`config.mk`:
```
export PLATFORM = asap7
export DESIGN_NAME = mixer_ctrl_flat
export DESIGN_NICKNAME = d
export VERILOG_FILES = /design/src/rtl/mixer_ctrl_pkg.sv /design/src/rtl/mixer_ctrl_if.sv /design/src/rtl/mixer_ctrl_vol_ramp.sv /design/src/rtl/mixer_ctrl.sv /design/src/flat_wrapper.sv
export SDC_FILE = /design/constraint.sdc
export NUM_CORES = 1
export LEC_CHECK = 0
export BUFFER_PORTS_ARGS = -buffer_cell BUFx2_ASAP7_75t_R
export CAP_MARGIN = 10
export CORE_ASPECT_RATIO = 0.9
export CORE_MARGIN = 3
export CORE_UTILIZATION = 56
export CORNER = TC
export CTS_CLUSTER_SIZE = 24
export DETAILED_ROUTE_END_ITERATION = 7
export PLACE_DENSITY_LB_ADDON = 0.05
export SYNTH_ARGS = -nofsm -noshare
export SYNTH_HDL_FRONTEND = slang
export SYNTH_SLANG_ARGS = --single-unit
```
`constraint.sdc`:
```
# times in ps, capacitances in fF
create_clock -name clk -period 333 [get_ports clk]
set_input_delay 49.95 -clock clk [delete_from_list [all_inputs] [get_ports clk]]
set_output_delay 49.95 -clock clk [all_outputs]
set_load 5 [all_outputs]
```
`src/rtl/mixer_ctrl_pkg.sv`:
```
// rtl/mixer_ctrl_pkg.sv - shared constants and state encoding for the output mixer controller
package mixer_ctrl_pkg;
  localparam logic [1:0] ADDR_NR50 = 2'd0;
  localparam logic [1:0] ADDR_NR51 = 2'd1;
  localparam logic [1:0] ADDR_NR52 = 2'd2;

  localparam logic [2:0] NR52_PAD = 3'b111;

  typedef enum logic [1:0] {
    ST_OFF      = 2'd0,
    ST_ON       = 2'd1,
    ST_FADE_OUT = 2'd2
  } state_t;
endpackage

```
`src/rtl/mixer_ctrl_if.sv`:
```
// rtl/mixer_ctrl_if.sv - CPU register bus and mixer drive signals of the mixer controller
interface mixer_ctrl_if;
  logic       wr_en;
  logic       rd_en;
  logic [1:0] addr;
  logic [7:0] wr_data;
  logic [7:0] rd_data;
  logic [3:0] ch_on;
  logic [3:0] enL;
  logic [3:0] enR;
  logic [2:0] volL;
  logic [2:0] volR;
  logic       busy;

  modport master (
    output wr_en, rd_en, addr, wr_data, ch_on,
    input  rd_data, enL, enR, volL, volR, busy
  );

  modport slave (
    input  wr_en, rd_en, addr, wr_data, ch_on,
    output rd_data, enL, enR, volL, volR, busy
  );
endinterface

```
`src/rtl/mixer_ctrl_vol_ramp.sv`:
```
// rtl/mixer_ctrl_vol_ramp.sv - 3-bit volume stepper, moves one step toward target per tick
module vol_ramp (
  input  logic       clk,
  input  logic       rst,
  input  logic       i_tick,
  input  logic       i_hold,
  input  logic [2:0] i_tgt,
  output logic [2:0] o_cur
);
  logic [2:0] r_cur;

  always_ff @(posedge clk or posedge rst) begin
    if (rst) begin
      r_cur <= 3'd0;
    end else if (i_hold) begin
      r_cur <= 3'd0;
    end else if (i_tick) begin
      if (r_cur < i_tgt) begin
        r_cur <= r_cur + 3'd1;
      end else if (r_cur > i_tgt) begin
        r_cur <= r_cur - 3'd1;
      end
    end
  end

  assign o_cur = r_cur;
endmodule

```
`src/rtl/mixer_ctrl.sv`:
```
// rtl/mixer_ctrl.sv - NR50/NR51/NR52 register front-end with volume ramp and fade-out sequencer
module mixer_ctrl
  import mixer_ctrl_pkg::*;
#(
  parameter int RAMP_DIV = 64,
  parameter int PW       = 7
) (
  input  logic        clk,
  input  logic        rst,
  mixer_ctrl_if.slave bus
);
  localparam logic [PW-1:0] PRESC_MAX = PW'(RAMP_DIV - 1);

  state_t        r_state, w_state_nxt;
  logic [7:0]    r_nr50, r_nr51, r_rd_data, w_rd_mux;
  logic          r_power;
  logic [PW-1:0] r_presc;
  logic          w_tick, w_wr_nr50, w_wr_nr51, w_power_on, w_enter_off, w_hold;
  logic [2:0]    w_tgt_l, w_tgt_r, w_cur_l, w_cur_r;

  assign w_tick = (r_presc == PRESC_MAX);

  always_ff @(posedge clk or posedge rst) begin
    if (rst) begin
      r_presc <= '0;
    end else if (w_tick) begin
      r_presc <= '0;
    end else begin
      r_presc <= r_presc + 1'b1;
    end
  end

  always_ff @(posedge clk or posedge rst) begin
    if (rst) begin
      r_state <= ST_OFF;
    end else begin
      r_state <= w_state_nxt;
    end
  end

  always_comb begin
    w_state_nxt = r_state;
    w_wr_nr50   = 1'b0;
    w_wr_nr51   = 1'b0;
    w_power_on  = 1'b0;
    w_enter_off = 1'b0;
    w_hold      = 1'b0;
    w_tgt_l     = 3'd0;
    w_tgt_r     = 3'd0;
    case (r_state)
      ST_OFF: begin
        w_hold = 1'b1;
        if (bus.wr_en && bus.addr == ADDR_NR52 && bus.wr_data[7]) begin
          w_state_nxt = ST_ON;
          w_power_on  = 1'b1;
        end
      end
      ST_ON: begin
        w_tgt_l   = r_nr50[6:4];
        w_tgt_r   = r_nr50[2:0];
        w_wr_nr50 = bus.wr_en && (bus.addr == ADDR_NR50);
        w_wr_nr51 = bus.wr_en && (bus.addr == ADDR_NR51);
        if (bus.wr_en && bus.addr == ADDR_NR52 && !bus.wr_data[7]) begin
          w_state_nxt = ST_FADE_OUT;
        end
      end
      ST_FADE_OUT: begin
        // Decision uses pre-tick volumes; ramp has nothing left to do at 0/0.
        if (w_tick && w_cur_l == 3'd0 && w_cur_r == 3'd0) begin
          w_state_nxt = ST_OFF;
          w_enter_off = 1'b1;
        end
      end
      default: w_state_nxt = ST_OFF;
    endcase
  end

  always_ff @(posedge clk or posedge rst) begin
    if (rst) begin
      r_nr50  <= 8'h00;
      r_nr51  <= 8'h00;
      r_power <= 1'b0;
    end else if (w_enter_off) begin
      r_nr50  <= 8'h00;
      r_nr51  <= 8'h00;
      r_power <= 1'b0;
    end else begin
      if (w_wr_nr50) r_nr50 <= bus.wr_data;
      if (w_wr_nr51) r_nr51 <= bus.wr_data;
      if (w_power_on) r_power <= 1'b1;
    end
  end

  always_comb begin
    w_rd_mux = 8'hFF;
    case (bus.addr)
      ADDR_NR50: w_rd_mux = r_nr50;
      ADDR_NR51: w_rd_mux = r_nr51;
      ADDR_NR52: w_rd_mux = {r_power, NR52_PAD, bus.ch_on & {4{r_power}}};
      default:   w_rd_mux = 8'hFF;
    endcase
  end

  always_ff @(posedge clk or posedge rst) begin
    if (rst) begin
      r_rd_data <= 8'h00;
    end else if (bus.rd_en) begin
      r_rd_data <= w_rd_mux;
    end
  end

  vol_ramp u_ramp_l (
    .clk    (clk),
    .rst    (rst),
    .i_tick (w_tick),
    .i_hold (w_hold),
    .i_tgt  (w_tgt_l),
    .o_cur  (w_cur_l)
  );

  vol_ramp u_ramp_r (
    .clk    (clk),
    .rst    (rst),
    .i_tick (w_tick),
    .i_hold (w_hold),
    .i_tgt  (w_tgt_r),
    .o_cur  (w_cur_r)
  );

  assign bus.rd_data = r_rd_data;
  assign bus.enL     = (r_state == ST_OFF) ? 4'b0000 : {r_nr51[4], r_nr51[5], r_nr51[6], r_nr51[7]};
  assign bus.enR     = (r_state == ST_OFF) ? 4'b0000 : {r_nr51[0], r_nr51[1], r_nr51[2], r_nr51[3]};
  assign bus.volL    = w_cur_l;
  assign bus.volR    = w_cur_r;
  assign bus.busy    = (r_state == ST_FADE_OUT);
endmodule

```
`src/flat_wrapper.sv`:
```
// flat-port wrapper written by rule: the top's interface ports become plain ports
module mixer_ctrl_flat import mixer_ctrl_pkg::*;
#(
  parameter int RAMP_DIV = 64,
  parameter int PW       = 7
)
  (clk, rst, bus_wr_en, bus_rd_en, bus_addr, bus_wr_data, bus_ch_on, bus_rd_data, bus_enL, bus_enR, bus_volL, bus_volR, bus_busy);
  mixer_ctrl_if bus_i ();
  input  logic clk;
  input  logic rst;
  input wire logic [$bits(bus_i.wr_en)-1:0] bus_wr_en;
  input wire logic [$bits(bus_i.rd_en)-1:0] bus_rd_en;
  input wire logic [$bits(bus_i.addr)-1:0] bus_addr;
  input wire logic [$bits(bus_i.wr_data)-1:0] bus_wr_data;
  input wire logic [$bits(bus_i.ch_on)-1:0] bus_ch_on;
  output wire logic [$bits(bus_i.rd_data)-1:0] bus_rd_data;
  output wire logic [$bits(bus_i.enL)-1:0] bus_enL;
  output wire logic [$bits(bus_i.enR)-1:0] bus_enR;
  output wire logic [$bits(bus_i.volL)-1:0] bus_volL;
  output wire logic [$bits(bus_i.volR)-1:0] bus_volR;
  output wire logic [$bits(bus_i.busy)-1:0] bus_busy;
  assign bus_i.wr_en = bus_wr_en;
  assign bus_i.rd_en = bus_rd_en;
  assign bus_i.addr = bus_addr;
  assign bus_i.wr_data = bus_wr_data;
  assign bus_i.ch_on = bus_ch_on;
  assign bus_rd_data = bus_i.rd_data;
  assign bus_enL = bus_i.enL;
  assign bus_enR = bus_i.enR;
  assign bus_volL = bus_i.volL;
  assign bus_volR = bus_i.volR;
  assign bus_busy = bus_i.busy;
  mixer_ctrl #(.RAMP_DIV(RAMP_DIV), .PW(PW)) u_core (.clk(clk), .rst(rst), .bus(bus_i));
endmodule
```
`asap7_excerpts/config.mk`:
```
# From asap7/config.mk (excerpt)
# The design's config.mk overrides what is set with ?=.
export DONT_USE_CELLS          = *x1p*_ASAP7* *xp*_ASAP7*
export DONT_USE_CELLS          += SDF* ICG*
export MIN_ROUTING_LAYER       ?= M2
export MIN_CLK_ROUTING_LAYER   ?= M4
export MAX_ROUTING_LAYER       ?= M7
```
`asap7_excerpts/tech.lef`:
```
# From asap7/lef/asap7_tech_1x_201209.lef (excerpt)
LAYER M2
  TYPE ROUTING ;
  DIRECTION HORIZONTAL ;
  WIDTH 0.018 ;
  PITCH 0.045 0.036 ;
END M2
LAYER M3
  TYPE ROUTING ;
  DIRECTION VERTICAL ;
  PITCH 0.036 ;
  WIDTH 0.018 ;
END M3
LAYER M4
  TYPE ROUTING ;
  DIRECTION HORIZONTAL ;
  PITCH 0.048 ;
  WIDTH 0.024 ;
END M4
LAYER M5
  TYPE ROUTING ;
  DIRECTION VERTICAL ;
  PITCH 0.048 ;
  WIDTH 0.024 ;
END M5
LAYER M6
  TYPE ROUTING ;
  DIRECTION HORIZONTAL ;
  PITCH 0.064 ;
  WIDTH 0.032 ;
END M6
LAYER M7
  TYPE ROUTING ;
  DIRECTION VERTICAL ;
  PITCH 0.064 ;
  WIDTH 0.032 ;
  TYPE ROUTING ;
  DIRECTION VERTICAL ;
END M7
# From asap7/lef/asap7sc7p5t_28_R_1x_220121a.lef (excerpt)
SITE asap7sc7p5t
  CLASS CORE ;
  SIZE 0.054 BY 0.270 ;
END asap7sc7p5t
```
`asap7_excerpts/setRC.tcl`:
```
# From asap7/setRC.tcl (excerpt)
# kohm/um and fF/um, for estimates until the routed wires are extracted.
set_layer_rc -layer M2 -resistance 4.62311E-02 -capacitance 1.84542E-01
set_layer_rc -layer M3 -resistance 3.63251E-02 -capacitance 1.53955E-01
set_layer_rc -layer M4 -resistance 2.03083E-02 -capacitance 1.89434E-01
set_layer_rc -layer M5 -resistance 1.93005E-02 -capacitance 1.71593E-01
set_layer_rc -layer M6 -resistance 1.18619E-02 -capacitance 1.76146E-01
set_layer_rc -layer M7 -resistance 1.25311E-02 -capacitance 1.47030E-01
set_wire_rc -signal -resistance 3.23151E-02 -capacitance 1.73323E-01
set_wire_rc -clock -resistance 5.13971E-02 -capacitance 1.44549E-01
```
`asap7_excerpts/cells.lib`:
```
/* Parts of the Liberty data used for synthesis and timing (excerpt, values as in the source).
   Cells: for some kinds of gate, the type with the most total area after synthesis (run 1). Some
   cells of the worst setup path after synthesis (run 1) are included. Delay tables are given for
   some arcs of that path, cut to the rows and columns near its slews and loads. Of an arc's
   conditions, only those that set its delay on the path are kept. Further tables are examples, with
   their first few index points only. Units and nominal conditions, the same in each file, are given
   once. Other cells, attributes and tables are omitted. */
/* asap7/lib/NLDM/asap7sc7p5t_AO_RVT_TT_nldm_211120.lib.gz */
library (asap7sc7p5t_AO_RVT_TT_nldm_211120) {
  delay_model : table_lookup;
  capacitive_load_unit (1,ff);
  leakage_power_unit : "1pW";
  time_unit : "1ps";
  voltage_unit : "1V";
  nom_temperature : 25;
  nom_voltage : 0.7;
  operating_conditions (PVT_0P7V_25C) {
    process : 1;
    temperature : 25;
    voltage : 0.7;
  }
  cell (AO21x1_ASAP7_75t_R) {
    area : 0.08748;
    leakage_power () {
      value : 121.333;
    }
    pin (Y) {
      direction : output;
      function : "(A1 * A2) + (B)";
    }
    pin (A1) {
      direction : input;
      capacitance : 0.556025;
    }
    pin (A2) {
      direction : input;
      capacitance : 0.57002;
    }
    pin (B) {
      direction : input;
      capacitance : 0.570737;
    }
  }
}
/* asap7/lib/NLDM/asap7sc7p5t_OA_RVT_TT_nldm_211120.lib.gz */
library (asap7sc7p5t_OA_RVT_TT_nldm_211120) {
  lu_table_template (delay_template_7x7_x1) {
    variable_1 : input_net_transition;
    variable_2 : total_output_net_capacitance;
  }
  cell (OA31x2_ASAP7_75t_R) {
    area : 0.2187;
    pin (Y) {
      direction : output;
      function : "(A1 * B1) + (A2 * B1) + (A3 * B1)";
      timing () {
        related_pin : "B1";
        timing_sense : positive_unate;
        timing_type : combinational;
        when : "(A1 * !A2 * !A3)";
        cell_rise (delay_template_7x7_x1) {
          index_1 ("5, 10, 20");
          index_2 ("2.88, 5.76");
          values ( \
            "32.0195, 38.7886", \
            "33.29, 40.0541", \
            "35.6605, 42.4149" \
          );
        }
      }
    }
    pin (A1) {
      direction : input;
      capacitance : 0.881756;
    }
    pin (A2) {
      direction : input;
      capacitance : 0.886317;
    }
    pin (A3) {
      direction : input;
      capacitance : 1.06364;
    }
    pin (B1) {
      direction : input;
      capacitance : 0.5018;
    }
  }
}
/* asap7/lib/NLDM/asap7sc7p5t_SEQ_RVT_TT_nldm_220123.lib */
library (asap7sc7p5t_SEQ_RVT_TT_nldm_220123) {
  lu_table_template (delay_template_7x7) {
    variable_1 : input_net_transition;
    variable_2 : total_output_net_capacitance;
  }
  power_lut_template (passive_power_template_7x1) {
    variable_1 : input_transition_time;
  }
  cell (DFFASRHQNx1_ASAP7_75t_R) {
    area : 0.37908;
    leakage_power () {
      value : 288.555;
    }
    pin (QN) {
      direction : output;
      function : "IQN";
      timing () {
        related_pin : "CLK";
        timing_sense : non_unate;
        timing_type : rising_edge;
        cell_fall (delay_template_7x7) {
          index_1 ("5, 10");
          index_2 ("2.88, 5.76");
          values ( \
            "67.2161, 80.6453", \
            "68.9454, 82.3745" \
          );
        }
      }
    }
    pin (CLK) {
      direction : input;
      capacitance : 0.462899;
      internal_power () {
        when : "(!D * !RESETN * !SETN * !QN)";
        rise_power (passive_power_template_7x1) {
          index_1 ("5, 10");
          values ( \
            "0.267014, 0.264108" \
          );
        }
      }
    }
    pin (D) {
      direction : input;
      capacitance : 0.561679;
    }
    pin (RESETN) {
      direction : input;
      capacitance : 0.73979;
    }
    pin (SETN) {
      direction : input;
      capacitance : 1.07945;
    }
    ff (IQN,IQNN) {
      clear : "!SETN";
      clocked_on : "CLK";
      next_state : "!D";
      preset : "!RESETN";
    }
  }
}
/* asap7/lib/NLDM/asap7sc7p5t_SIMPLE_RVT_TT_nldm_211120.lib.gz */
library (asap7sc7p5t_SIMPLE_RVT_TT_nldm_211120) {
  lu_table_template (delay_template_7x7_x1) {
    variable_1 : input_net_transition;
    variable_2 : total_output_net_capacitance;
  }
  power_lut_template (power_template_7x7_x1) {
    variable_1 : input_transition_time;
    variable_2 : total_output_net_capacitance;
  }
  cell (AND2x2_ASAP7_75t_R) {
    area : 0.08748;
    leakage_power () {
      value : 149.786;
    }
    pin (Y) {
      direction : output;
      function : "(A * B)";
      internal_power () {
        related_pin : "B";
        rise_power (power_template_7x7_x1) {
          index_1 ("5, 10, 20");
          index_2 ("1.44, 2.88, 5.76");
          values ( \
            "0.175097, 0.183024, 0.191141", \
            "0.171715, 0.179555, 0.187858", \
            "0.165623, 0.170173, 0.177414" \
          );
        }
      }
    }
    pin (A) {
      direction : input;
      capacitance : 0.483326;
    }
    pin (B) {
      direction : input;
      capacitance : 0.526322;
    }
  }
  cell (AND4x1_ASAP7_75t_R) {
    area : 0.10206;
    pin (Y) {
      direction : output;
      function : "(A * B * C * D)";
      timing () {
        related_pin : "C";
        timing_sense : positive_unate;
        timing_type : combinational;
        cell_rise (delay_template_7x7_x1) {
          index_1 ("20, 40, 80");
          index_2 ("0.72, 1.44, 2.88");
          values ( \
            "31.9729, 36.1195, 43.0939", \
            "35.315, 39.5005, 46.5106", \
            "40.4174, 44.717, 51.9098" \
          );
        }
      }
    }
    pin (A) {
      direction : input;
      capacitance : 0.59462;
    }
    pin (B) {
      direction : input;
      capacitance : 0.552521;
    }
    pin (C) {
      direction : input;
      capacitance : 0.549304;
    }
    pin (D) {
      direction : input;
      capacitance : 0.567779;
    }
  }
  cell (NOR2x1_ASAP7_75t_R) {
    area : 0.08748;
    leakage_power () {
      value : 82.0628;
    }
    pin (Y) {
      direction : output;
      function : "(!A * !B)";
    }
    pin (A) {
      direction : input;
      capacitance : 1.00136;
    }
    pin (B) {
      direction : input;
      capacitance : 1.01718;
    }
  }
  cell (OR5x1_ASAP7_75t_R) {
    area : 0.11664;
    pin (Y) {
      direction : output;
      function : "(A) + (B) + (C) + (D) + (E)";
      timing () {
        related_pin : "B";
        timing_sense : positive_unate;
        timing_type : combinational;
        cell_fall (delay_template_7x7_x1) {
          index_1 ("40, 80");
          index_2 ("1.44, 2.88");
          values ( \
            "52.3407, 59.5825", \
            "60.2643, 67.7799" \
          );
        }
      }
    }
    pin (A) {
      direction : input;
      capacitance : 0.516661;
    }
    pin (B) {
      direction : input;
      capacitance : 0.469667;
    }
    pin (C) {
      direction : input;
      capacitance : 0.468006;
    }
    pin (D) {
      direction : input;
      capacitance : 0.468636;
    }
    pin (E) {
      direction : input;
      capacitance : 0.505944;
    }
  }
}
```
; ---- Yosys cells after proc, flatten, opt, wreduce, memory -nomap -nowiden
; Cells that the tools add are included.
[totals]
reg_bits = 40
out_inout_bits = 23
[op_classes]
addsub = 5
magnitude_cmp = 4
eq_ne = 8
muxes = 31
bitwise_logic = 1
n_reduce_logical = 21
[op_table]
columns = cell, n
row1 = 8-bit two-way mux, 4
row2 = 3-bit two-way mux, 10
row3 = 8-bit one-hot mux with 3 select lines, 1
row4 = 1-bit two-way mux, 9
row5 = 4-bit two-way mux, 2
row6 = 2-bit nonzero test, 4
row7 = "7-bit by 1-bit adder with 7-bit output, second input constant", 1
row8 = "7-bit by 6-bit == test with 1-bit output, second input constant", 1
row9 = 1-bit logical AND, 7
row10 = 7-bit two-way mux, 1
row11 = "3-bit by 1-bit adder with 3-bit output, second input constant", 2
row12 = 3-bit greater-than comparator, 2
row13 = 3-bit zero test, 2
row14 = 3-bit less-than comparator, 2
row15 = 2-bit two-way mux, 3
row16 = "2-bit by 1-bit != test with 1-bit output, second input constant", 3
row17 = 2-bit one-hot mux with 3 select lines, 1
row18 = 3-bit nonzero test, 2
row19 = "3-bit by 1-bit subtractor with 3-bit output, second input constant", 2
row20 = 4-bit AND, 1
row21 = "2-bit by 1-bit == test with 1-bit output, second input constant", 2
row22 = "2-bit == test, second input constant", 2
row23 = 2-bit zero test, 2
row24 = 2-bit AND reduction, 2
row25 = other kinds (2), 2

; ---- Depth between registers and ports, before layout
; Gate-level depths: netlist (run 1).
[depth]
depth_word = 7
mapped_depth = 9
depth_no_buf = 6

; ---- Cells and area by module
; Synthesis (run 1) repeated with hierarchy kept, for this count alone.
[unflattened]
hier_cells = 233
hier_area_um2 = 34.146
[modules_own_cells]
columns = mod, instances, cells_per_inst, area_per_inst_um2
row1 = mixer_ctrl, 1, 171, 25.457
row2 = vol_ramp, 2, 31, 4.345

; ---- Worst setup path after synthesis (run 1)
; OpenSTA, ideal clock, no wires.
[synth_path]
kind = register -> register
startpoint = reg u_core.r_presc[0]
endpoint = reg u_core.u_ramp_r.r_cur[1] (netlist: u_core.u_ramp_r.o_cur[1])
setup_ps = 20.0
arrival_ps = 259.2
setup_slack_ps = 53.8
path_stages_with_launch = 7
n_path_buf = 0
cell_sequence = DFFASRHQNx1 OR5x1 NOR2x1 AO21x1 OA31x2 AND4x1 AO21x1
[synth_via]
elab_chain_len = 3
[synth_lines]
columns = item, line_no
row1 = from (decl), mixer_ctrl.sv:17  ; logic [PW-1:0] r_presc;
row2 = from (signal assigned), mixer_ctrl.sv:29  ; r_presc <= r_presc + 1'b1;
row3 = 7-bit by 6-bit == test with 1-bit output, mixer_ctrl.sv:21  ; assign w_tick = (r_presc == PRESC_MAX);
row4 = 2-bit nonzero test (no line), n/a
row5 = 2-bit AND reduction (no line), n/a
row6 = to (signal assigned), mixer_ctrl_vol_ramp.sv:19  ; r_cur <= r_cur + 3'd1;
row7 = to (signal assigned), mixer_ctrl_vol_ramp.sv:21  ; r_cur <= r_cur - 3'd1;
row8 = to (decl), mixer_ctrl_vol_ramp.sv:10  ; logic [2:0] r_cur;
; No other way between the ends.
; A chain may end at the register's enable or synchronous reset.

; ---- Worst setup path in the final report (run 1)
[layout_path]
startpoint = reg u_core.r_state[0]
endpoint = out bus_enL[1]
[layout_via]
elab_chain_len = 2
[layout_lines]
columns = item, line_no
row1 = from (decl), mixer_ctrl.sv:14  ; state_t r_state, w_state_nxt;
row2 = from (signal assigned), mixer_ctrl.sv:37  ; r_state <= w_state_nxt;
row3 = 2-bit zero test, mixer_ctrl.sv:131  ; assign bus.enL = (r_state == ST_OFF) ? 4'b0000 : {r_nr51[4], r_nr51[5], r_nr51[6], r_nr51[7]};
row4 = 4-bit two-way mux, mixer_ctrl.sv:131
row5 = to (decl), flat_wrapper.sv:17  ; output wire logic [$bits(bus_i.enL)-1:0] bus_enL;
; No other way between the ends.

; ---- The excerpt's cells in the synthesized netlist (run 1)
[synth_cell_usage]
columns = cell_type, n, total_area_um2
row1 = DFFASRHQNx1, 40, 15.163
row2 = AND2x2, 23, 2.012
row3 = NOR2x1, 21, 1.837
row4 = AO21x1, 20, 1.750
row5 = OA31x2, 2, 0.437
row6 = AND4x1, 3, 0.306
row7 = OR5x1, 2, 0.233
row8 = other types (31), 128, 12.685
row9 = total, 239, 34.423

; ---- Worst setup path after synthesis (run 1), arc by arc
; OpenSTA, ideal clock, no wires.
[synth_path_start]
kind = register -> register
launch_clk_at_ps = 0.0
[synth_arcs]
columns = cell_type, arc, edges, input_transition_ps, fanout, load_cap_fF, cell_delay_ps
row1 = DFFASRHQNx1, CLK to QN, rise to fall, 0.0, 5, 3.64, 69.0
row2 = OR5x1, B to Y, fall to fall, 43.0, 2, 1.98, 55.6
row3 = NOR2x1, B to Y, fall to rise, 25.6, 3, 2.53, 21.9
row4 = AO21x1, A2 to Y, rise to rise, 29.3, 2, 1.07, 24.7
row5 = OA31x2, B1 to Y, rise to rise, 14.5, 6, 5.02, 39.4
row6 = AND4x1, C to Y, rise to rise, 28.6, 1, 0.56, 32.5
row7 = AO21x1, B to Y, rise to rise, 14.0, 1, 0.56, 16.0
[synth_capture]
arrival_ps = 259.2
required_time_ps = 313.0
setup_slack_ps = 53.8

==> results of run 1 <==
## Yosys cell counts, drive strengths merged, types with 2 or more instances
cell       number  area, um^2
OR4             2       0.204
OR3             8       0.700
OAI21          10        1.17
DFFASRHQN      40        15.2
XOR2            4       0.642
AND4            3       0.306
OA211          13        1.52
NOR2           21        1.84
AND2           23        2.01
AOI22           4       0.583
AO22            2       0.262
BUF            12        1.06
NOR3            2       0.321
AND5            2       0.408
AND3            6       0.525
NAND2          16        1.46
OA31            2       0.437
OR2             3       0.262
OR5             2       0.233
AO21           21        1.85
INV            25        1.20
AO221           5       0.729
OA21            6       0.612
## metal layers
layer | wire length [um] | track usage
M7 | 0 | 0
M2 | 275 | 0.0949
M6 | 0 | 0
M4 | 89 | 0.0239
M5 | 57 | 0.0258
M3 | 316 | 0.0805
## power by group through the flow
| stage | clock [mW] | sequential [mW] | combinational (mW) |
|---|---|---|---|
| after global routing | 0.0848 | 0.0936 | 0.0329 |
| final | 0.0791 | 0.0935 | 0.0310 |
| after detailed placement | 0 | 0.0969 | 0.0311 |
| after floorplan | 0 | 0.0967 | 0.0214 |
| after CTS | 0.0803 | 0.0936 | 0.0312 |
| after global placement | 0 | 0.0968 | 0.0309 |
## flip-flops by register name, summed over array words and instances, names as in the netlist
name and count:
u_core.u_ramp_r.o_cur 3, u_core.r_nr51 8, u_core.r_nr50 8, u_core.r_power 1, u_core.r_state 2, u_core.r_presc 7, u_core.u_ramp_l.o_cur 3, u_core.bus.rd_data 8
## through the flow
| stage | utilization | instance area (um^2) | power [mW] | worst slack (ps) | std cells |
|---|---|---|---|---|---|
| finish | 0.712 | 41.0 | 0.204 | 19.0 | 375 |
| floorplan | - | 36.1 | 0.118 | 53.8 | 278 |
| detailed placement | 0.698 | 40.2 | 0.128 | 31.4 | 366 |
| global placement | 0.698 | 40.2 | 0.128 | 36.3 | 366 |
| CTS | 0.710 | 40.9 | 0.205 | 3.58 | 374 |
| global route | 0.712 | 41.0 | 0.211 | 8.54 | 375 |
## how the worst max path moves through the flow
stage	end	slack (ps)	cells past startpoint	start
4_1_cts	bus_enR[1]	4	3	u_core.r_state[1]
6_report	bus_enL[1]	19	5	u_core.r_state[0]
3_3_place_gp	u_core.u_ramp_l.o_cur[2]	36	6	u_core.r_state[1]
5_1_grt	bus_enL[1]	9	5	u_core.r_state[0]
3_5_place_dp	u_core.u_ramp_l.o_cur[2]	31	6	u_core.r_state[1]
2_1_floorplan	u_core.u_ramp_r.o_cur[1]	54	6	u_core.r_presc[0]
## cell type report
| type | instances | area, um^2 |
|---|---|---|
| clock buffer | 7 | 0.642 |
| clock inverter | 1 | 0.0729 |
| fill | 336 | 16.6 |
| inverter | 25 | 1.20 |
| multi-input combinational | 161 | 17.0 |
| sequential | 40 | 15.2 |
| tap | 52 | 1.52 |
| tie | 40 | 1.75 |
| timing repair buffer | 49 | 3.70 |
## worst register-to-register path: stages, from the launching register on
cell and delay (ps):
DFFASRHQNx1 86, BUFx3 34, INVx4 11, OR3x1 35, AO222x2 45, OA21x2 35, OA211x2 43, AO21x2 25
## logic make-up (layout without fill, tap and decap cells)
kind of cell | count (synthesis) | after routing
and+or+nand+nor | 88 | 88
AOI/OAI and AO/OA | 68 | 68
DFF | 40 | 40
buffers and inverters | 37 | 82
xor gates and xnor gates | 5 | 5
other | 1 | 40
==> run_results.csv, run 1 <==
group,metric,value,unit
clock_tree,clkTransAtPathRegs,39,ps
placement,portBuffers,40,
die,core,57.6,um^2
timing,max_freq,3190,MHz
power_and_ir_drop,p_clk_frac,0.389,
synth,syn_inst,239,
clock_tree,ctsHoldBuffers,0,
timing,period_share,0.943,
power_and_ir_drop,p_leak,33.5,nW
setup_path,slowest_stage,"DFFASRHQNx1",
setup_path,r2r_cells,7,
worst_hold_path,hold_class,"primary input to flip-flop",
drt,drt_iter0_drc,64,
worst_hold_path,hold_depth,2,
clock_tree,cts_resized,0,
power_and_ir_drop,vdd_drop_max,1550,uV
setup_path,cpLargestDelayFamily,"buffers and inverters",
setup_path,crit_path_end_kind,"output pin",
timing,rsz0062_at_grt,"false",
placement,gp_congestion,0.532,
finish,drive_above_1_share,0.365,
finish,layout_commonest_cell,"BUFx2",
synth,yosysUniqueCellTypes,38,
setup_path,cp_num_buf_inv,3,
worst_hold_path,holdPathEnd,"u_core.bus.rd_data[2]",
die,die_w,14.3,um
drt,post_drt_wl_per_cell,1.97,um
drt,dr.pass1.iters,3,
placement,dp_hpwl,571,um
die,std_cell_rows,26,
timing,setup_viol,0,
run,cap_violations,0,
die,ios,41,
clock_tree,insertion_delay,55,ps
setup_path,crit-reg2reg-launch,"u_core.r_state[1]",
synth,yosys.area_share.adder,0,
die,die_y,13.4,um
global_route,grt_pass1_wl,1150,um
global_route,grt_pass1_vias,2251,
finish,n_antenna_cell,0,
timing,setup_tns,0,ps
outcome,outcome,"finished, final reports clean",
setup_path,worst_ep_arrival_time,264,ps
global_route,grt_use_total,0.0457,
clock_tree,htree_num_levels,2,
synth,syn-cell-area,34.4,um^2
finish,most-common-layout-cells,"46 x BUFx2, 40 x DFFASRHQNx1, 40 x TIEHIx1",
synth,synthFlopType,"DFFASRHQNx1",
drt,ant_nets,0,
synth,synth-compound-area-share,0.229,
global_route,gr-total-overflow,0,
setup_path,cp_max_fo,10,
synth,synth-seq-cells,40,
timing,slew_headroom,0.564,
clock_tree,cts-root-buf,"BUFx2",
synth,syn_avg_cell_area,0.144,um^2
drt,vias_per_cell,6.68,
clock_tree,clock_sinks,40,
finish,area_growth,19.1,%
synth,yosys_warnings,1,
die,initial_core_util,0.597,
timing,fin_skew,5.76,ps
timing,timing.hold.ws,8.38,ps
power_and_ir_drop,pwr-share-comb,0.152,
global_route,grt_max_degree,41,
timing,min_period,314,ps
synth,synth_comb_area_leader,"simple AND/OR/NAND/NOR gates",
drt,wl,738,um
setup_path,r2r-end,"u_core.u_ramp_l.o_cur[2]",
synth,ys_seq_area_frac,0.440,
finish,fin_nets,340,
setup_path,cp.required,283,ps
power_and_ir_drop,seq_power_share,0.459,
setup_path,r2r_slack,22,ps
setup_path,critPathMostFrequentCell,"BUFx3",
synth,yosys.area_share.simple,0.240,
clock_tree,clockBufferDepth,2,
power_and_ir_drop,power_density,4970,mW/mm^2
power_and_ir_drop,switchingPower,0.0689,mW
synth,async_flop_share,1.00,
clock_tree,cts_tree,"done",
timing,hold_viol,0,
timing,worstMarginPinSlew,140,ps
clock_tree,cts_made_buffers,5,
drt,drc,0,
timing,maxSlewViolCount,0,
setup_path,crit_chain,"BUFx3 -> AND2x2 -> BUFx3 -> NOR2x1 -> BUFx2",
clock_tree,post-cts-setup-buffers,0,
synth,synth-xor-area-share,0.0233,
power_and_ir_drop,p_int,0.135,mW
setup_path,critPathMaxStageDelay,73,ps
power_and_ir_drop,p_sw_frac,0.339,
setup_path,cp-start-kind,"flip-flop",
die,dieArea,192,um^2
drt,vias,2504,
worst_hold_path,min_from,"bus_rd_en",
setup_path,crit_type,"flip-flop to output pin",
(Power assumes the default switching activity.)
==> run 2, diff against run 1 <==
--- a/config.mk
+++ b/config.mk
@@ -9,11 +9,13 @@
 export CAP_MARGIN = 10
 export CORE_ASPECT_RATIO = 0.9
 export CORE_MARGIN = 3
-export CORE_UTILIZATION = 56
+export CORE_UTILIZATION = 57
 export CORNER = TC
 export CTS_CLUSTER_SIZE = 24
 export DETAILED_ROUTE_END_ITERATION = 7
 export PLACE_DENSITY_LB_ADDON = 0.05
 export SYNTH_ARGS = -nofsm -noshare
 export SYNTH_HDL_FRONTEND = slang
+export SYNTH_HIERARCHICAL = 1
+export SYNTH_MINIMUM_KEEP_SIZE = 0
 export SYNTH_SLANG_ARGS = --single-unit
==> run 2 against run 1 <==
Effect of this change: utilization increased by 1.9 points; global-route usage decreased by 0.15 points; first-iteration DRC count increased by 30%; via count decreased by 5.5%; wire length decreased by 6.8%; non-clock buffer count increased by 6; sequential share of layout area decreased by 0.48 points; fmax decreased by 2.7%; cell area increased by 1.3%; sequential cell count unchanged; critical path depth increased by 5; clock power decreased by 6.1%; critical endpoint is now u_core/u_ramp_r/o_cur[1]; largest cell class unchanged; highest routed layer unchanged.
==> run_results.csv, run 2 <==
group,metric,value,unit
outcome,outcome,"finished, final reports clean",
setup_path,slowest_stage,"DFFASRHQNx1",
synth,synthFlopType,"DFFASRHQNx1",
synth,yosysUniqueCellTypes,35,
setup_path,critPathMaxStageDelay,68,ps
global_route,gr-total-overflow,0,
placement,portBuffers,40,
finish,n_antenna_cell,0,
global_route,grt_max_degree,35,
timing,slew_headroom,0.558,
setup_path,crit-reg2reg-launch,"u_core/r_state[0]",
synth,synth.largest_area_cell,"DFFASRHQNx1",
placement,dp_hpwl,560,um
run,cap_violations,0,
synth,syn_avg_cell_area,0.147,um^2
synth,syn_inst,233,
drt,ant_nets,0,
synth,syn-cell-area,34.1,um^2
clock_tree,cts_tree,"done",
die,die_y,13.3,um
worst_hold_path,hold_class,"primary input to asynchronous set/reset pin",
finish,multi_input_area,16.4,um^2
setup_path,crit_type,"flip-flop to flip-flop",
global_route,grt_use_m3,0.0813,
drt,vias_per_cell,6.29,
timing,rsz0062_at_grt,"true",
timing,hold_viol,0,
synth,synth_most_common_cell,"DFFASRHQNx1",
clock_tree,htree_num_levels,2,
global_route,grtUsagem2,0.0998,
synth,ys_seq_area_frac,0.444,
finish,seqCellArea,15.2,um^2
power_and_ir_drop,p_leak,34.0,nW
setup_path,r2r-end,"u_core/u_ramp_r/o_cur[1]",
timing,max_freq,3100,MHz
global_route,grt_busiest_layer,"M2",
die,dieArea,189,um^2
setup_path,cp.required,369,ps
finish,drive_above_1_share,0.392,
clock_tree,insertion_delay,52,ps
clock_tree,clock_sinks,40,
finish,design_area,41.5,um^2
die,std_cell_rows,26,
die,core,56.9,um^2
timing,maxSlewViolCount,0,
power_and_ir_drop,power_density,4790,mW/mm^2
global_route,grt_use_total,0.0442,
drt,post_drt_wl_per_cell,1.83,um
global_route,use_m4,0.0155,
die,ios,41,
clock_tree,cts_made_buffers,5,
timing,worstMarginPinSlew,142,ps
setup_path,r2r_cells,10,
die,initial_core_util,0.601,
setup_path,r2r_slack,10,ps
drt,dr.pass1.iters,4,
setup_path,crit_path_end_kind,"flip-flop",
timing,period_share,0.969,
drt,wl,688,um
synth,synth_common_cells,"40 x DFFASRHQNx1, 37 x INVx1, 19 x NAND2x1, 19 x OA211x2, 14 x NOR2x1",
synth,synth_area_leaders,"DFFASRHQNx1 44%, OA211x2 6.5%, NAND2x1 4.9%",
clock_tree,cts-root-buf,"BUFx2",
die,die_w,14.2,um
setup_path,cp-start-kind,"flip-flop",
synth,async_flop_share,1.00,
timing,fin_skew,4.67,ps
setup_path,cp_num_buf_inv,3,
clock_tree,clockBufferDepth,2,
global_route,grt_pass1_vias,2160,
clock_tree,clkTransAtPathRegs,34,ps
synth,synth_top_area_frac,0.444,
finish,fin_util,0.731,
drt,drt_iter0_drc,83,
synth,synth-seq-cells,40,
finish,area_growth,21.6,%
timing,min_period,323,ps
finish,fin_nets,343,
power_and_ir_drop,vdd_drop_max,1680,uV
finish,num-fill-cells,328,
timing,setup_viol,0,
setup_path,critPathMostFrequentCell,"INVx2",
drt,drc,0,
setup_path,crit_chain,"INVx2 -> NAND2x2 -> NOR2x1 -> AO22x2 -> AND2x2 -> MAJx2 -> INVx2 -> FAx1 -> INVx1 -> OA211x2",
finish,layout_commonest_cell,"BUFx2",
global_route,grt_pass1_wl,1070,um
synth,yosys_warnings,35,
placement,gp_congestion,0.549,
setup_path,cp_max_fo,7,
placement,postPlaceCellArea,40.4,um^2
setup_path,worst_ep_arrival_time,358,ps
drt,vias,2366,
setup_path,cpLargestDelayFamily,"simple AND/OR/NAND/NOR gates",
finish,most-common-layout-cells,"48 x BUFx2, 40 x DFFASRHQNx1, 40 x TIEHIx1",
timing,setup_tns,0,ps
-- run 2: changes by cell type after synthesis, sizes merged, moves of 4 or more --
cell   before  now
AND2       23   12
XOR2        4   10
AND3        6    2
NOR2       21   14
OAI21      10    6
INV        25   39
OA211      13   19
AO21       21    6
-- run 2: final cells by class --
type | count | share of cell area
clock buffer | 8 | 0.0165
sequential | 40 | 0.365
timing repair buffer | 55 | 0.101
tie | 40 | 0.0421
multi-input combinational | 142 | 0.395
tap | 52 | 0.0365
inverter | 39 | 0.0432
-- run 2: repair_timing --
action / in CTS / in global routing
hold buffers: 1 / 0
hold endpoints to repair: 6 / 0
setup buffers: 0 / 4
resized for setup: 1 / 1
endpoints found under the setup margin: 1 / 4
pin swaps: 0 / 3
-- run 2: cell families after synthesis --
logic type,after synthesis,share of synthesized area
compound gates,56,0.208
xor+xnor,12,0.0581
fa+ha+maj,4,0.0196
buf+inv,48,0.0730
flops,40,0.444
other cells,3,0.00384
simple gates,70,0.193
-- run 2: how the worst max path moves through the flow --
stage	start	to	slack, ps	cells past startpoint
global placement	u_core/r_state[0]	u_core/u_ramp_l/o_cur[1]	14	10
global route	u_core/r_state[0]	u_core/u_ramp_r/o_cur[1]	-3	10
CTS	u_core/r_state[0]	u_core/u_ramp_r/o_cur[1]	6	10
floorplan	u_core/r_state[0]	u_core/u_ramp_r/o_cur[1]	4	10
detailed placement	u_core/r_state[0]	u_core/u_ramp_l/o_cur[1]	5	10
finish	u_core/r_state[0]	u_core/u_ramp_r/o_cur[1]	10	10
-- run 2: routing by layer --
metal / up-vias / routed length (um)
M7: - / 0
M6: 0 / 0
M5: 0 / 40
M4: 29 / 71
M3: 134 / 316
M2: 1297 / 260
M1: 906 / -
-- run 2: worst min-delay path, cell delays in order --
cell   delay (ps)
BUFx2          15
BUFx2          20
INVx1          14
-- run 2: report_power, final --
part	switching (mW)	total [mW]	internal (mW)
combinational	0.0202	0.0314	0.0111
sequential	0.00150	0.0934	0.0919
clock	0.0431	0.0743	0.0312
-- run 2: per-stage QoR --
stage          total power, mW  cells  hold WS, ps  setup WS [ps]
3_3_place_gp             0.128    363         57.3           14.0
4_1_cts                  0.200    372         11.9           6.02
3_5_place_dp             0.128    363         57.6           4.61
5_1_grt                  0.206    376         10.4          -2.76
2_1_floorplan            0.119    270         35.5           4.17
6_report                 0.199    376         13.6           10.4
==> run 3, diff against run 2 <==
--- a/config.mk
+++ b/config.mk
@@ -14,6 +14,7 @@
 export CTS_CLUSTER_SIZE = 24
 export DETAILED_ROUTE_END_ITERATION = 7
 export PLACE_DENSITY_LB_ADDON = 0.05
+export REMOVE_ABC_BUFFERS = 1
 export SYNTH_ARGS = -nofsm -noshare
 export SYNTH_HDL_FRONTEND = slang
 export SYNTH_HIERARCHICAL = 1
==> run 3 against run 2 <==
Effect of this change: global-route usage increased by 0.14 points; wire length up 1.7%; via count increased by 1.3%; largest power group is now the clock network; highest routed layer unchanged.
==> run_results.csv, run 3 (synthesized netlist as in run 2, its figures left out) <==
group,metric,value,unit
global_route,gr-total-overflow,0,
setup_path,critPathMaxStageDelay,69,ps
finish,layoutNonFillerInstCount,377,
clock_tree,clock_sinks,40,
drt,drc,0,
drt,vias_per_cell,6.36,
global_route,grt_pass1_vias,2184,
setup_path,crit_type,"flip-flop to flip-flop",
drt,wl_m4,83,um
setup_path,critPathMostFrequentCell,"INVx2",
clock_tree,insertion_delay,55,ps
drt,dr.pass1.iters,3,
die,initial_core_util,0.601,
clock_tree,cts-root-buf,"BUFx2",
clock_tree,cts_made_buffers,5,
finish,fin_util,0.737,
worst_hold_path,hold_class,"primary input to asynchronous set/reset pin",
die,die_w,14.2,um
finish,drive_above_1_share,0.394,
timing,min_period,323,ps
power_and_ir_drop,power_density,5280,mW/mm^2
timing,period_share,0.970,
drt,post_drt_wl_per_cell,1.86,um
die,std_cell_rows,26,
drt,wl_m2,248,um
timing,setup_viol,0,
global_route,grt_max_degree,35,
timing,fin_skew,5.03,ps
timing,maxSlewViolCount,0,
outcome,outcome,"finished, final reports clean",
placement,portBuffers,40,
finish,layout_commonest_cell,"BUFx2",
setup_path,crit_path_end_kind,"flip-flop",
power_and_ir_drop,vdd_drop_max,1820,uV
finish,area_growth,22.7,%
finish,most-common-layout-cells,"46 x BUFx2, 40 x DFFASRHQNx1, 40 x TIEHIx1",
setup_path,cp.required,371,ps
placement,postPlaceCellArea,40.6,um^2
timing,hold_viol,0,
die,dieArea,189,um^2
drt,vias,2396,
die,ios,41,
timing,worstMarginPinSlew,138,ps
timing,slew_headroom,0.567,
setup_path,crit_chain,"INVx2 -> NAND2x2 -> NOR2x1 -> AO22x2 -> AND2x2 -> MAJx2 -> INVx2 -> FAx1 -> INVx1 -> OA211x2",
placement,dp_cells,366,
setup_path,cp_max_fo,6,
setup_path,worst_ep_arrival_time,361,ps
drt,drt_iter0_drc,66,
run,cap_violations,0,
placement,gp_congestion,0.543,
timing,max_freq,3100,MHz
finish,n_antenna_cell,0,
global_route,grt_pass1_wl,1100,um
die,die_y,13.3,um
clock_tree,clockBufferDepth,2,
clock_tree,clkTransAtPathRegs,35,ps
finish,fin_nets,344,
drt,m3_length,317,um
die,core,56.9,um^2
setup_path,slowest_stage,"DFFASRHQNx1",
setup_path,cp-start-kind,"flip-flop",
drt,ant_nets,0,
clock_tree,cts_tree,"done",
finish,design_area,41.9,um^2
drt,wl,700,um
placement,dp_hpwl,563,um
power_and_ir_drop,p_leak,34.6,nW
global_route,grt_use_total,0.0456,
clock_tree,htree_num_levels,2,
-- run 3: changes by cell type in the layout (fill, tap and decap cells not counted), sizes merged --
cell,before,now
BUF,63,64
-- run 3: worst paths after layout --
check / startpoint / end / slack [ps] / cells past startpoint
worst max-delay path: u_core/r_state[0] / u_core/u_ramp_r/o_cur[1] / 10 / 10
worst min-delay path: rst / u_core/u_ramp_r/o_cur[1] / 10 / 3
worst max register to register: u_core/r_state[0] / u_core/u_ramp_r/o_cur[1] / 10 / 10
worst min register to register: u_core/bus.rd_data[5] / u_core/bus.rd_data[5] / 56 / 1
max in group asynchronous: rst / u_core/r_state[0] / 252 / 4
min in group clk: bus_wr_data[7] / u_core/r_power / 17 / 2
-- run 3: repair_timing --
action	CTS	global route
setup buffers	0	2
gates cloned	0	0
hold buffers	1	0
pin swaps	0	3
endpoints found under the setup margin	3	3
resized for setup	1	2
hold endpoints to repair	6	0
-- run 3: layout make-up --
cell class / count / area [um^2]
multi-input cells: 142 / 16.4
flip-flops and latches: 40 / 15.2
fillers: 326 / 15.0
repair buffers: 56 / 4.30
inverters: 39 / 1.79
tie cells: 40 / 1.75
well taps: 52 / 1.52
clock buffers: 8 / 0.948
-- run 3: where the power goes --
part / switching (mW) / total, mW / internal, mW
combinational: 0.0203 / 0.0314 / 0.0111
sequential: 0.00152 / 0.0934 / 0.0919
clock: 0.0461 / 0.0964 / 0.0503
-- run 3: layer usage --
layer / GRT usage / share of wire
M2: 0.0976 / 0.35
M3: 0.0813 / 0.45
M4: 0.0199 / 0.12
M5: 0.0258 / 0.073
M6: 0 / 0
M7: 0 / 0
-- run 3: metrics by stage --
stage,hold WS [ps],worst slack [ps],setup TNS (ps),power [mW]
3_3_place_gp,57.3,5.86,0,0.128
3_5_place_dp,57.5,-1.93,-1.93,0.128
6_report,9.66,9.98,0,0.221
4_1_cts,7.35,2.72,0,0.222
2_1_floorplan,35.5,-9.43,-22.4,0.117
5_1_grt,6.76,-1.23,-1.23,0.228
-- run 3: worst max-delay path: cells and delay by family, from the launching register on --
family | cells | cell delay [ps]
compound gates | 2 | 61
buf+inv | 3 | 38
flops | 1 | 69
simple gates | 3 | 68
fa+ha+maj | 2 | 70
